**config.mk**
```make
export PLATFORM = asap7
export DESIGN_NAME = shift_add_unit
export DESIGN_NICKNAME = d
export VERILOG_FILES = /design/src/rtl/shift_add_unit.sv
export SDC_FILE = /design/constraint.sdc
export NUM_CORES = 1
export LEC_CHECK = 0
export ABC_AREA = 1
export BUFFER_PORTS_ARGS = -buffer_cell BUFx2_ASAP7_75t_R
export CAP_MARGIN = 20
export CORE_ASPECT_RATIO = 1.2
export CORE_MARGIN = 3
export CORE_UTILIZATION = 45
export CORNER = BC
export CTS_CLUSTER_DIAMETER = 5
export DETAILED_ROUTE_END_ITERATION = 16
export PLACE_DENSITY_LB_ADDON = 0.1
export REMOVE_ABC_BUFFERS = 1
export SLEW_MARGIN = 20
export SYNTH_ARGS = -nofsm -noshare
export SYNTH_HDL_FRONTEND = slang
export SYNTH_SLANG_ARGS = --single-unit
```
**constraint.sdc**
```tcl
# times in ps, capacitances in fF
create_clock -name clk -period 2430 [get_ports clk]
set_input_delay 607.5 -clock clk [delete_from_list [all_inputs] [get_ports clk]]
set_output_delay 607.5 -clock clk [all_outputs]
set_load 2 [all_outputs]
```
**src/rtl/shift_add_unit.sv**
```systemverilog
// Registered shift-then-add step: (a << shamt) + b + cin.
// Log2 barrel shifter feeding a ripple-carry adder, one register stage.
module shift_add_unit #(
  parameter int WIDTH   = 48,
  parameter int SHAMT_W = 6
) (
  input  logic               clk,
  input  logic               rst_n,
  input  logic               in_valid,
  input  logic [WIDTH-1:0]   a,
  input  logic [WIDTH-1:0]   b,
  input  logic               cin,
  input  logic [SHAMT_W-1:0] shamt,
  output logic               out_valid,
  output logic [WIDTH-1:0]   shifted,
  output logic [WIDTH-1:0]   sum,
  output logic               cout
);

  logic [SHAMT_W:0][WIDTH-1:0] stg;
  logic [WIDTH-1:0]            sh_d;
  logic [WIDTH-1:0]            sum_d;
  logic [WIDTH:0]              c;

  logic             valid_q;
  logic [WIDTH-1:0] shifted_q;
  logic [WIDTH-1:0] sum_q;
  logic             cout_q;

  assign stg[0] = a;

  // Stage k shifts by 2**k; stages wider than WIDTH zero the word.
  for (genvar k = 0; k < SHAMT_W; k++) begin : g_sh
    localparam int SH = 1 << k;
    if (SH >= WIDTH) begin : g_zero
      assign stg[k+1] = shamt[k] ? '0 : stg[k];
    end else begin : g_shift
      assign stg[k+1] = shamt[k] ? {stg[k][WIDTH-1-SH:0], {SH{1'b0}}}
                                 : stg[k];
    end
  end

  assign sh_d = stg[SHAMT_W];
  assign c[0] = cin;

  for (genvar i = 0; i < WIDTH; i++) begin : g_fa
    assign sum_d[i] = sh_d[i] ^ b[i] ^ c[i];
    assign c[i+1]   = (sh_d[i] & b[i]) | (sh_d[i] & c[i]) | (b[i] & c[i]);
  end

  always_ff @(posedge clk or negedge rst_n) begin
    if (!rst_n) begin
      valid_q   <= 1'b0;
      shifted_q <= '0;
      sum_q     <= '0;
      cout_q    <= 1'b0;
    end else begin
      valid_q <= in_valid;
      if (in_valid) begin
        shifted_q <= sh_d;
        sum_q     <= sum_d;
        cout_q    <= c[WIDTH];
      end
    end
  end

  assign out_valid = valid_q;
  assign shifted   = shifted_q;
  assign sum       = sum_q;
  assign cout      = cout_q;

endmodule

```
## Yosys cells after proc, flatten, opt, wreduce, memory -nomap -nowiden

Cells that the tools add are included.

| word-level totals | value |
|---|---|
| output and inout bits | 98 |
| register bits after elaboration | 98 |
| bits of input ports | 106 |
| word-level logic and storage cells | 346 |

| cells by class | value |
|---|---|
| bitwise gates (word level) | 336 |
| multiplexer cells | 6 |

Operators with widths:

| operator | number |
|---|---|
| 48-bit 2-to-1 mux | 6 |
| 1-bit bitwise AND | 144 |
| 1-bit OR | 96 |
| 1-bit XOR | 96 |

## Logic depth before layout (Yosys ltp)

Gate-level depths: netlist of the first run.

| logic depth | value |
|---|---|
| depth after elaboration | 150 |
| depth in mapped cells | 103 |
| gate-level depth less buffers | 102 |

## Worst setup path before layout of the first run

Ideal clock, no wire load.

| path | value |
|---|---|
| kind | input to register |
| from | input port shamt[2] |
| to | register sum_q[47] (netlist: sum[47]) |
| stages on the path | 102 |
| slack | 360.0 ps |
| arrival time | 2055.3 ps |
| setup time | 14.7 ps |
| data required time | 2415.3 ps |
| path through | BUFx3 > INVx4 > BUFx4f > NAND2x1 > NOR2x1 > NAND2x1 > NOR2x1 > FAx1 > INVx1 > FAx1 > INVx1 > FAx1 > INVx1 > FAx1 > INVx1 > FAx1 > INVx1 > FAx1 > [66 not listed] > INVx1 > FAx1 > INVx1 > FAx1 > INVx1 > FAx1 > INVx1 > FAx1 > INVx1 > FAx1 > INVx1 > FAx1 > INVx1 > FAx1 > INVx1 > FAx1 > NAND2x1 > OA21x2 |

| between the ends | value |
|---|---|
| elaborated cells between the ends (all ways) | 240 |

RTL lines:

| item | RTL line | source |
|---|---|---|
| from (decl) | 13 | `input logic [SHAMT_W-1:0] shamt,` |
| 48-bit 2-to-1 mux (*) (4 in a row) | 38 | `assign stg[k+1] = shamt[k] ? {stg[k][WIDTH-1-SH:0], {SH{1'b0}}}` |
| named net sh_d[1] | 21 | `logic [WIDTH-1:0] sh_d;` |
| 1-bit bitwise AND | 48 | `assign c[i+1] = (sh_d[i] & b[i]) \| (sh_d[i] & c[i]) \| (b[i] & c[i]);` |
| 1-bit OR (*) (2 in a row) | 48 |  |
| 1-bit bitwise AND | 48 |  |
| 1-bit OR | 48 |  |
| 1-bit OR (*) | 48 |  |
| 1-bit bitwise AND | 48 |  |
| [124 not listed] | -- |  |
| 1-bit OR (*) | 48 |  |
| 1-bit bitwise AND | 48 |  |
| 1-bit OR | 48 |  |
| 1-bit OR (*) | 48 |  |
| 1-bit bitwise AND | 48 |  |
| 1-bit OR | 48 |  |
| 1-bit OR (*) | 48 |  |
| 1-bit XOR (*) | 47 | `assign sum_d[i] = sh_d[i] ^ b[i] ^ c[i];` |
| to (signal assigned) | 61 | `sum_q <= sum_d;` |
| to (decl) | 27 | `logic [WIDTH-1:0] sum_q;` |

Mark *: on every way through the listed nets, which the timed path passes. The rest lies on a longest branch.
A chain may end at the register's enable or synchronous reset.

## Final worst setup path of the first run

| path | value |
|---|---|
| from | input port shamt[5] |
| to | register sum_q[47] (netlist: sum[47]) |

| between the ends | value |
|---|---|
| word-level cells in the longest chain between the ends | 143 |
| elaborated cells between the ends (all ways) | 237 |

RTL lines:

| item | RTL line |
|---|---|
| 48-bit 2-to-1 mux (*) | 38 |
| named net sh_d[0] | 21 |
| 1-bit bitwise AND | 48 |
| 1-bit OR (*) (2 in a row) | 48 |
| 1-bit bitwise AND | 48 |
| 1-bit OR | 48 |
| 1-bit OR (*) | 48 |
| 1-bit bitwise AND | 48 |
| [127 not listed] | -- |
| 1-bit OR (*) | 48 |
| 1-bit bitwise AND | 48 |
| 1-bit OR | 48 |
| 1-bit OR (*) | 48 |
| 1-bit bitwise AND | 48 |
| 1-bit OR | 48 |
| 1-bit OR (*) | 48 |
| 1-bit XOR (*) | 47 |

Marked as above.

==> results of run 1 <==
## cell usage after synthesis (3+ instances only)
master | n | area [um2]
OA21x2 | 67 | 6.84
NAND2x1 | 174 | 15.2
NAND3x1 | 5 | 0.802
BUFx6f | 10 | 1.46
OAI21x1 | 141 | 16.4
BUFx4f | 6 | 0.700
NOR2x1 | 59 | 5.16
AO21x1 | 29 | 2.54
OR2x2 | 10 | 0.875
INVx1 | 183 | 8.00
BUFx12f | 5 | 1.31
OR3x1 | 8 | 0.700
AND3x4 | 3 | 0.612
BUFx3 | 13 | 1.14
DFFASRHQNx1 | 98 | 37.1
NOR3x1 | 3 | 0.481
AND3x1 | 8 | 0.700
INVx2 | 8 | 0.467
AOI21x1 | 189 | 22.0
NAND2x2 | 18 | 2.62
FAx1 | 48 | 9.80
BUFx2 | 38 | 2.77
## final cells by class
type	count	area [um2]	area share
Clock buffer	13	1.47	0.00935
Clock inverter	3	0.262	0.00167
Inverter	194	8.78	0.0557
Multi-Input combinational cell	767	85.4	0.542
Sequential cell	98	37.1	0.236
Tap cell	140	4.08	0.0259
Tie cell	98	4.29	0.0272
Timing Repair Buffer	214	16.1	0.102
## layer usage
metal,share of wire,routed length (um),GRT usage,up-vias
M2,0.38,1380,0.179,5696
M1,-,-,-,3897
M6,0,0,0,0
M5,0.060,220,0.0310,0
M3,0.43,1580,0.140,522
M4,0.13,484,0.0403,121
M7,0,0,0,-
## sequential cells by signal, indices dropped and copies added (netlist names)
name       flops
shifted       48
sum           48
cout           1
out_valid      1
## stage by stage
| stage | std cells | utilization | hold slack [ps] | instance area, um2 |
|---|---|---|---|---|
| finish | 1527 | 0.521 | 46.1 | 157 |
| global route | 1527 | 0.521 | 48.3 | 157 |
| CTS | 1526 | 0.520 | 46.3 | 157 |
| detailed placement | 1510 | 0.515 | 46.0 | 155 |
| global placement | 1510 | 0.515 | 45.6 | 155 |
| floorplan | 1157 | - | 49.8 | 136 |
## kinds of logic (layout without fill, tap and decap cells)
| kind of cell | after synthesis | count (layout) |
|---|---|---|
| fa+ha+maj | 48 | 48 |
| compound gates | 427 | 427 |
| buf+inv | 270 | 424 |
| flops | 98 | 98 |
| other cells | 1 | 98 |
| simple gates | 292 | 292 |
## tightest hold or removal path, stage by stage, from the launching register on
cell and delay [ps]:
DFFASRHQNx1 40, INVx1 7, NOR2x1 7, AOI21x1 6
## final timing paths
kind                             start          end  slack [ps]
max in group asynchronous        rst_n  shifted[26]        1733
min                        shifted[19]  shifted[19]          46
min reg2reg                shifted[19]  shifted[19]          46
max                           shamt[5]      sum[47]         216
max reg2reg                shifted[20]  shifted[20]        2339
min in group asynchronous        rst_n       sum[4]         572
## power by group through the flow
stage                     clock [uW]  combinational [uW]  sequential, uW
after global placement             0                98.9            64.5
after global routing            38.7                 104            63.5
after floorplan                    0                67.4            64.3
final                           36.5                98.4            63.1
after CTS                       37.0                99.4            63.1
after detailed placement           0                99.3            64.6
==> impl_metrics.yaml, run 1 <==
outcome:
  status: "finished clean"
critical_path:
  crit_fanout: 34
  worst-path-stages: 101
  crit_path_end_kind: "register"
  arrival_ps: 2253
  path_delay_family: "adder cells"
  path_common_cell: "FAx1"
  slowest_stage: "INVx2"
  cpPeakStageDelay_ps: 81
  crit_buf_inv: 50
  crit_type: "in -> reg"
  r2r_cells: 3
  critPathLaunchType: "primary input"
  crit_required_ps: 2469
clock_tree:
  cts_htree_levels: 3
  postCtsSetupRepairBufs: 0
  clk_pin_slew_ps: 23
  holdBufCountCts: 0
  cts_tree: "built"
  cts_made_buffers: 9
  cts_buffer_depth: 2
  cts-resized-gates: 0
  clock-sinks: 98
  root_buffer: "BUFx4"
  clock_latency_ps: 52
min_path:
  min_path_type: "reg -> reg"
  whs_path_depth: 3
yosys:
  syn_area_um2: 139
  ys_seq_elements: 98
  synth-simple-area-share: 0.198
  synth_async_sr_flop_share: 1.00
  yosysUniqueCellTypes: 32
  synth_compound_area_frac: 0.345
  synthAdderAreaFrac: 0.0704
  synth_warnings: 1
  ys.flop_type: "DFFASRHQNx1"
  synth_cells: 1136
  synth_comb_area_leader: "compound AO/OA/AOI/OAI gates"
  yosysSeqAreaShare: 0.267
  avgSynthCellArea_um2: 0.122
  synthXorXnorAreaFrac: 0
power:
  pwr-share-comb: 0.497
  power_density_nw_per_um2: 1260
  swShare: 0.421
  pwr-share-seq: 0.319
  power.leakage_uw: 0.0802
  total_switching_power_uw: 83.4
  total_power_uw: 198
  clkPwrFrac: 0.184
  max-vdd-ir-drop_mv: 0.675
  intPower_uw: 114
detailed_routing:
  vias: 10236
  drtIter0Drc: 162
  drc_errors: 0
  vias_per_cell: 6.70
  drt-total-wl_mm: 3.66
  postRouteAntennaNets: 0
  wire_per_inst_um: 2.40
  first_pass_iters: 4
place:
  dp_hpwl_mm: 3.03
  globalplace.congestion: 0.577
  io_buffers: 203
  post-place-ws_ps: 151
global_route:
  grt_pass1_wl_mm: 5.54
  grt_usage: 0.0792
  global_route.overflow_total: 0
  grt_pass1_vias: 9504
  grt_max_degree: 113
floorplanning:
  die_h_um: 25.3
  ios: 204
  coreArea_um2: 302
  start_util: 0.461
  num_rows: 70
  die_x_um: 22.1
  dieArea_um2: 557
finish:
  drive_above_1_share: 0.249
  num_antenna_cells: 0
  nets: 1536
  final_cell_mix: "BUFx2 (204), AOI21x1 (189), INVx1 (181), NAND2x1 (174), OAI21x1 (141)"
  syn_to_final_growth_pct: 13.2
  mostFrequentLayoutCell: "BUFx2"
  fill_cells: 1819
timing:
  relSlewSlack: 0.341
  rsz0062_at_grt: "no"
  layout_setup_ws_ps: 216
  fin_crit_ps: 2214
  maxSlewViolCount: 0
  fin_worst_skew_ps: 0
  setup_viol: 0
  max_slew.worst_pin.slew_ps: 211
  final.setup.tns_ps: 0
  hold_viol_final: 0
  max_freq_mhz: 452
  fin_crit_sh: 0.911
run:
  max_cap_viol_count: 0
Note: power is estimated with default switching activity, not from simulation.
==> inputs of run 2 (changes only) <==
ABC_AREA = default   (was 1)
==> run 2 against run 1 <==
  * Design area decreased by 5.0%
  * Register-to-register slack about the same
  * Sequential power is 2% higher
  * Largest power group unchanged
==> impl_metrics.yaml, run 2 <==
outcome:
  status: "finished clean"
timing:
  setup_viol: 0
  rsz0062_at_grt: "no"
  fin_worst_skew_ps: 0
  final.setup.tns_ps: 0
  max_freq_mhz: 460
  fin_crit_ps: 2173
  fin_crit_sh: 0.894
  hold_viol_final: 0
  maxSlewViolCount: 0
  relSlewSlack: 0.468
  max_slew.worst_pin.slew_ps: 170
  hold_ws_ps: 39.7
detailed_routing:
  wire_per_inst_um: 2.79
  drc_errors: 0
  drtIter0Drc: 362
  vias_per_cell: 7.43
  vias: 10756
  postRouteAntennaNets: 0
  first_pass_iters: 4
  drt-total-wl_mm: 4.04
yosys:
  synthAdderAreaFrac: 0.0753
  synthXorXnorAreaFrac: 0
  synth_area_leader_cell: "DFFASRHQNx1"
  synth_async_sr_flop_share: 1.00
  synth_compound_area_frac: 0.322
  synth_warnings: 1
  synth-simple-area-share: 0.205
  synth_cells: 1061
  ys_seq_elements: 98
  yosysUniqueCellTypes: 40
  yosysSeqAreaShare: 0.286
  syn_area_um2: 130
  synth_comb_area_leader: "compound AO/OA/AOI/OAI gates"
  yosys.area.top_type_share: 0.286
  netlist_top_cells_area: "DFFASRHQNx1 (29%), OA21x2 (7.8%), FAx1 (7.5%)"
  avgSynthCellArea_um2: 0.123
  synth_common_cells: "INVx1 (182), OA21x2 (99), DFFASRHQNx1 (98), NAND2x1 (98), AND2x2 (65)"
  ys.flop_type: "DFFASRHQNx1"
  yosysMostFrequentCell: "INVx1"
finish:
  drive_above_1_share: 0.375
  num_antenna_cells: 0
  nets: 1461
  syn_to_final_growth_pct: 15.0
  mostFrequentLayoutCell: "BUFx2"
  final_cell_mix: "BUFx2 (204), INVx1 (182), OA21x2 (99)"
place:
  globalplace.congestion: 0.589
  dp_hpwl_mm: 3.32
  io_buffers: 203
clock_tree:
  cts_htree_levels: 3
  cts-resized-gates: 0
  root_buffer: "BUFx4"
  cts_made_buffers: 9
  postCtsSetupRepairBufs: 0
  clock_latency_ps: 49
  clk_pin_slew_ps: 22
  holdBufCountCts: 0
  cts_buffer_depth: 2
  clock-sinks: 98
  cts_tree: "built"
critical_path:
  crit_type: "in -> reg"
  crit_path_end_kind: "register"
  crit_buf_inv: 48
  crit_required_ps: 2466
  critPathLaunchType: "primary input"
  path_delay_family: "adder cells"
  path_common_cell: "FAx1"
  slowest_stage: "BUFx2"
  arrival_ps: 2208
  cpPeakStageDelay_ps: 50
  crit_fanout: 38
floorplanning:
  num_rows: 68
  ios: 204
  dieArea_um2: 530
  coreArea_um2: 285
  die_h_um: 24.6
  start_util: 0.457
  die_x_um: 21.5
global_route:
  grt_pass1_vias: 9511
  global_route.overflow_total: 0
  grt_usage: 0.0887
  grt_pass1_wl_mm: 5.85
  grt_max_degree: 133
power:
  power.leakage_uw: 0.0787
  max-vdd-ir-drop_mv: 0.527
  power_density_nw_per_um2: 1380
min_path:
  min_path_type: "reg -> reg"
run:
  max_cap_viol_count: 0
## run 2: path summary, 6_finish.rpt
| check | from | to | slack (ps) | cells past startpoint |
|---|---|---|---|---|
| worst max-delay path | shamt[4] | sum[47] | 257 | 100 |
| worst min-delay path | shifted[27] | shifted[27] | 40 | 1 |
| worst max register to register | shifted[45] | shifted[45] | 2338 | 2 |
| worst min register to register | shifted[27] | shifted[27] | 40 | 1 |
| max in group asynchronous | rst_n | sum[15] | 1728 | 2 |
| min in group asynchronous | rst_n | out_valid | 585 | 1 |
## run 2: final cells by class
type                            count  area (um2)
Timing Repair Buffer              209        15.6
Inverter                          185        8.21
Tie cell                           98        4.29
Multi-Input combinational cell    706        78.3
Fill cell                        1727         135
Sequential cell                    98        37.1
Tap cell                          136        3.97
Clock buffer                       16        2.06
## run 2: power by group
part | total, uW | switching [uW] | internal (uW) | leakage (uW)
sequential | 64.3 | 3.56 | 60.7 | 0.0113
clock | 40.8 | 19.8 | 21.0 | 0.00169
combinational | 101 | 55.8 | 45.2 | 0.0657
total | 206 | 79.2 | 127 | 0.0787
## run 2: cell families (layout without fill, tap and decap cells)
kind of cell | after synthesis | in the layout
other | 1 | 98
buffers and inverters | 256 | 410
flip-flops | 98 | 98
AND/OR/NAND/NOR | 300 | 300
AO/OA/AOI/OAI | 358 | 358
adder cells (fa/ha/maj) | 48 | 48
## run 2: through the flow
step           utilization  std cells  worst slack (ps)  total power (uW)  cell area [um2]
2_1_floorplan            -       1087               388               134              128
3_3_place_gp         0.517       1431               217               167              147
3_5_place_dp         0.517       1431               200               167              147
4_1_cts              0.525       1447               247               207              149
5_1_grt              0.526       1448               158               214              150
6_report             0.526       1448               257               206              150
## run 2: metal layers
metal / up-vias / global-route usage / wire length, um
M6: 0 / 0 / 0
M5: 2 / 0.0308 / 211
M3: 737 / 0.177 / 1920
M4: 149 / 0.0375 / 538
M7: - / 0 / 0
M1: 3875 / - / -
M2: 5993 / 0.187 / 1370
==> inputs of run 3 (changes only) <==
PLACE_DENSITY = 0.69   (was default)
PLACE_DENSITY_LB_ADDON = default   (was 0.1)
==> run 3 against run 2 <==
  * Critical path type unchanged
  * Worst hold slack worse by 0.29 ps
  * Sequential power about the same
  * Critical endpoint unchanged
  * Utilization down 0.34 points
  * Register-to-register slack about the same
  * Final cell count down 0.21%
  * Total power fell by 3.9%
  * Combinational power barely moved
  * Largest power group unchanged
  * Critical path depth up 1
  * Fmax is 1.5% lower
==> impl_metrics.yaml, run 3 (same netlist as run 2, synthesis figures left out) <==
timing:
  relSlewSlack: 0.276
  rsz0062_at_grt: "no"
  fin_worst_skew_ps: 0
  setup_viol: 0
  maxSlewViolCount: 0
  max_slew.worst_pin.slew_ps: 232
  max_freq_mhz: 453
  final.setup.tns_ps: 0
  fin_crit_ps: 2206
  fin_crit_sh: 0.908
  hold_viol_final: 0
  hold_ws_ps: 39.4
critical_path:
  path_common_cell: "FAx1"
  arrival_ps: 2244
  crit_path_end_kind: "register"
  crit_type: "in -> reg"
  crit_fanout: 41
  slowest_stage: "BUFx2"
  critPathLaunchType: "primary input"
  cpPeakStageDelay_ps: 49
  crit_required_ps: 2468
global_route:
  grt_pass1_wl_mm: 5.68
  grt_usage: 0.0853
  grt_max_degree: 102
  global_route.overflow_total: 0
  grt_pass1_vias: 9399
detailed_routing:
  drtIter0Drc: 406
  drc_errors: 0
  wire_per_inst_um: 2.70
  vias_per_cell: 7.46
  first_pass_iters: 4
  drt-total-wl_mm: 3.90
  postRouteAntennaNets: 0
  vias: 10774
clock_tree:
  root_buffer: "BUFx4"
  clock_latency_ps: 51
  cts-resized-gates: 0
  clk_pin_slew_ps: 23
  clock-sinks: 98
  cts_htree_levels: 3
  holdBufCountCts: 0
  cts_made_buffers: 9
  cts_tree: "built"
  postCtsSetupRepairBufs: 0
  cts_buffer_depth: 2
power:
  power.leakage_uw: 0.0778
  max-vdd-ir-drop_mv: 0.472
  power_density_nw_per_um2: 1330
floorplanning:
  coreArea_um2: 285
  ios: 204
  dieArea_um2: 530
  die_x_um: 21.5
  die_h_um: 24.6
  start_util: 0.457
  num_rows: 68
finish:
  fill_cells: 1638
  regArea_um2: 37.1
  final_cell_mix: "BUFx2 (203), INVx1 (182), OA21x2 (99)"
  multi_input_area_um2: 78.3
  nets: 1459
  mostFrequentLayoutCell: "BUFx2"
  drive_above_1_share: 0.374
  num_antenna_cells: 0
  syn_to_final_growth_pct: 14.2
run:
  max_cap_viol_count: 0
place:
  dp_hpwl_mm: 3.18
  globalplace.congestion: 0.600
  io_buffers: 203
min_path:
  min_path_type: "reg -> reg"
outcome:
  status: "finished clean"
[run 3: area by class of cell]
class                   instances  share of cell area
flip-flops and latches         98               0.250
well taps                     136              0.0267
clock inverters                 4             0.00226
repair buffers                207               0.102
clock buffers                  11             0.00785
inverters                     185              0.0552
multi-input cells             706               0.527
tie cells                      98              0.0288
[run 3: worst paths after layout]
path | from | cells past startpoint | slack (ps) | end
worst max register to register | shifted[43] | 2 | 2339 | shifted[43]
max in group asynchronous | rst_n | 2 | 1733 | sum[2]
min in group asynchronous | rst_n | 1 | 568 | out_valid
worst min-delay path | shifted[27] | 1 | 39 | shifted[27]
worst max-delay path | shamt[1] | 101 | 224 | sum[47]
worst min register to register | shifted[27] | 1 | 39 | shifted[27]
[run 3: where the power goes]
part	internal (uW)	switching [uW]
Combinational	45.2	55.6
Clock	12.2	20.6
Sequential	60.7	3.61
[run 3: per-stage QoR]
step                      cell area (um2)   util  cells  power, uW  setup slack, ps
after global routing                  149  0.522   1445        205              132
after floorplan                       128      -   1087        134              388
after global placement                147  0.517   1430        166              191
final                                 149  0.522   1445        198              224
after detailed placement              147  0.517   1430        167              167
after CTS                             149  0.522   1445        199              217
[run 3: layer usage]
layer,share of wire,routed length [um],up-vias,track usage
M3,0.46,1780,838,0.162
M5,0.064,251,0,0.0359
M2,0.34,1310,5922,0.188
M7,0,0,-,0
M1,-,-,3871,-
M4,0.14,555,143,0.0315
M6,0,0,0,0
[run 3: worst max-delay path, delay by kind of cell]
family	cells	cell delay, ps
simple gates	3	65
fa+ha+maj	48	849
buf+inv	49	674
compound gates	1	19
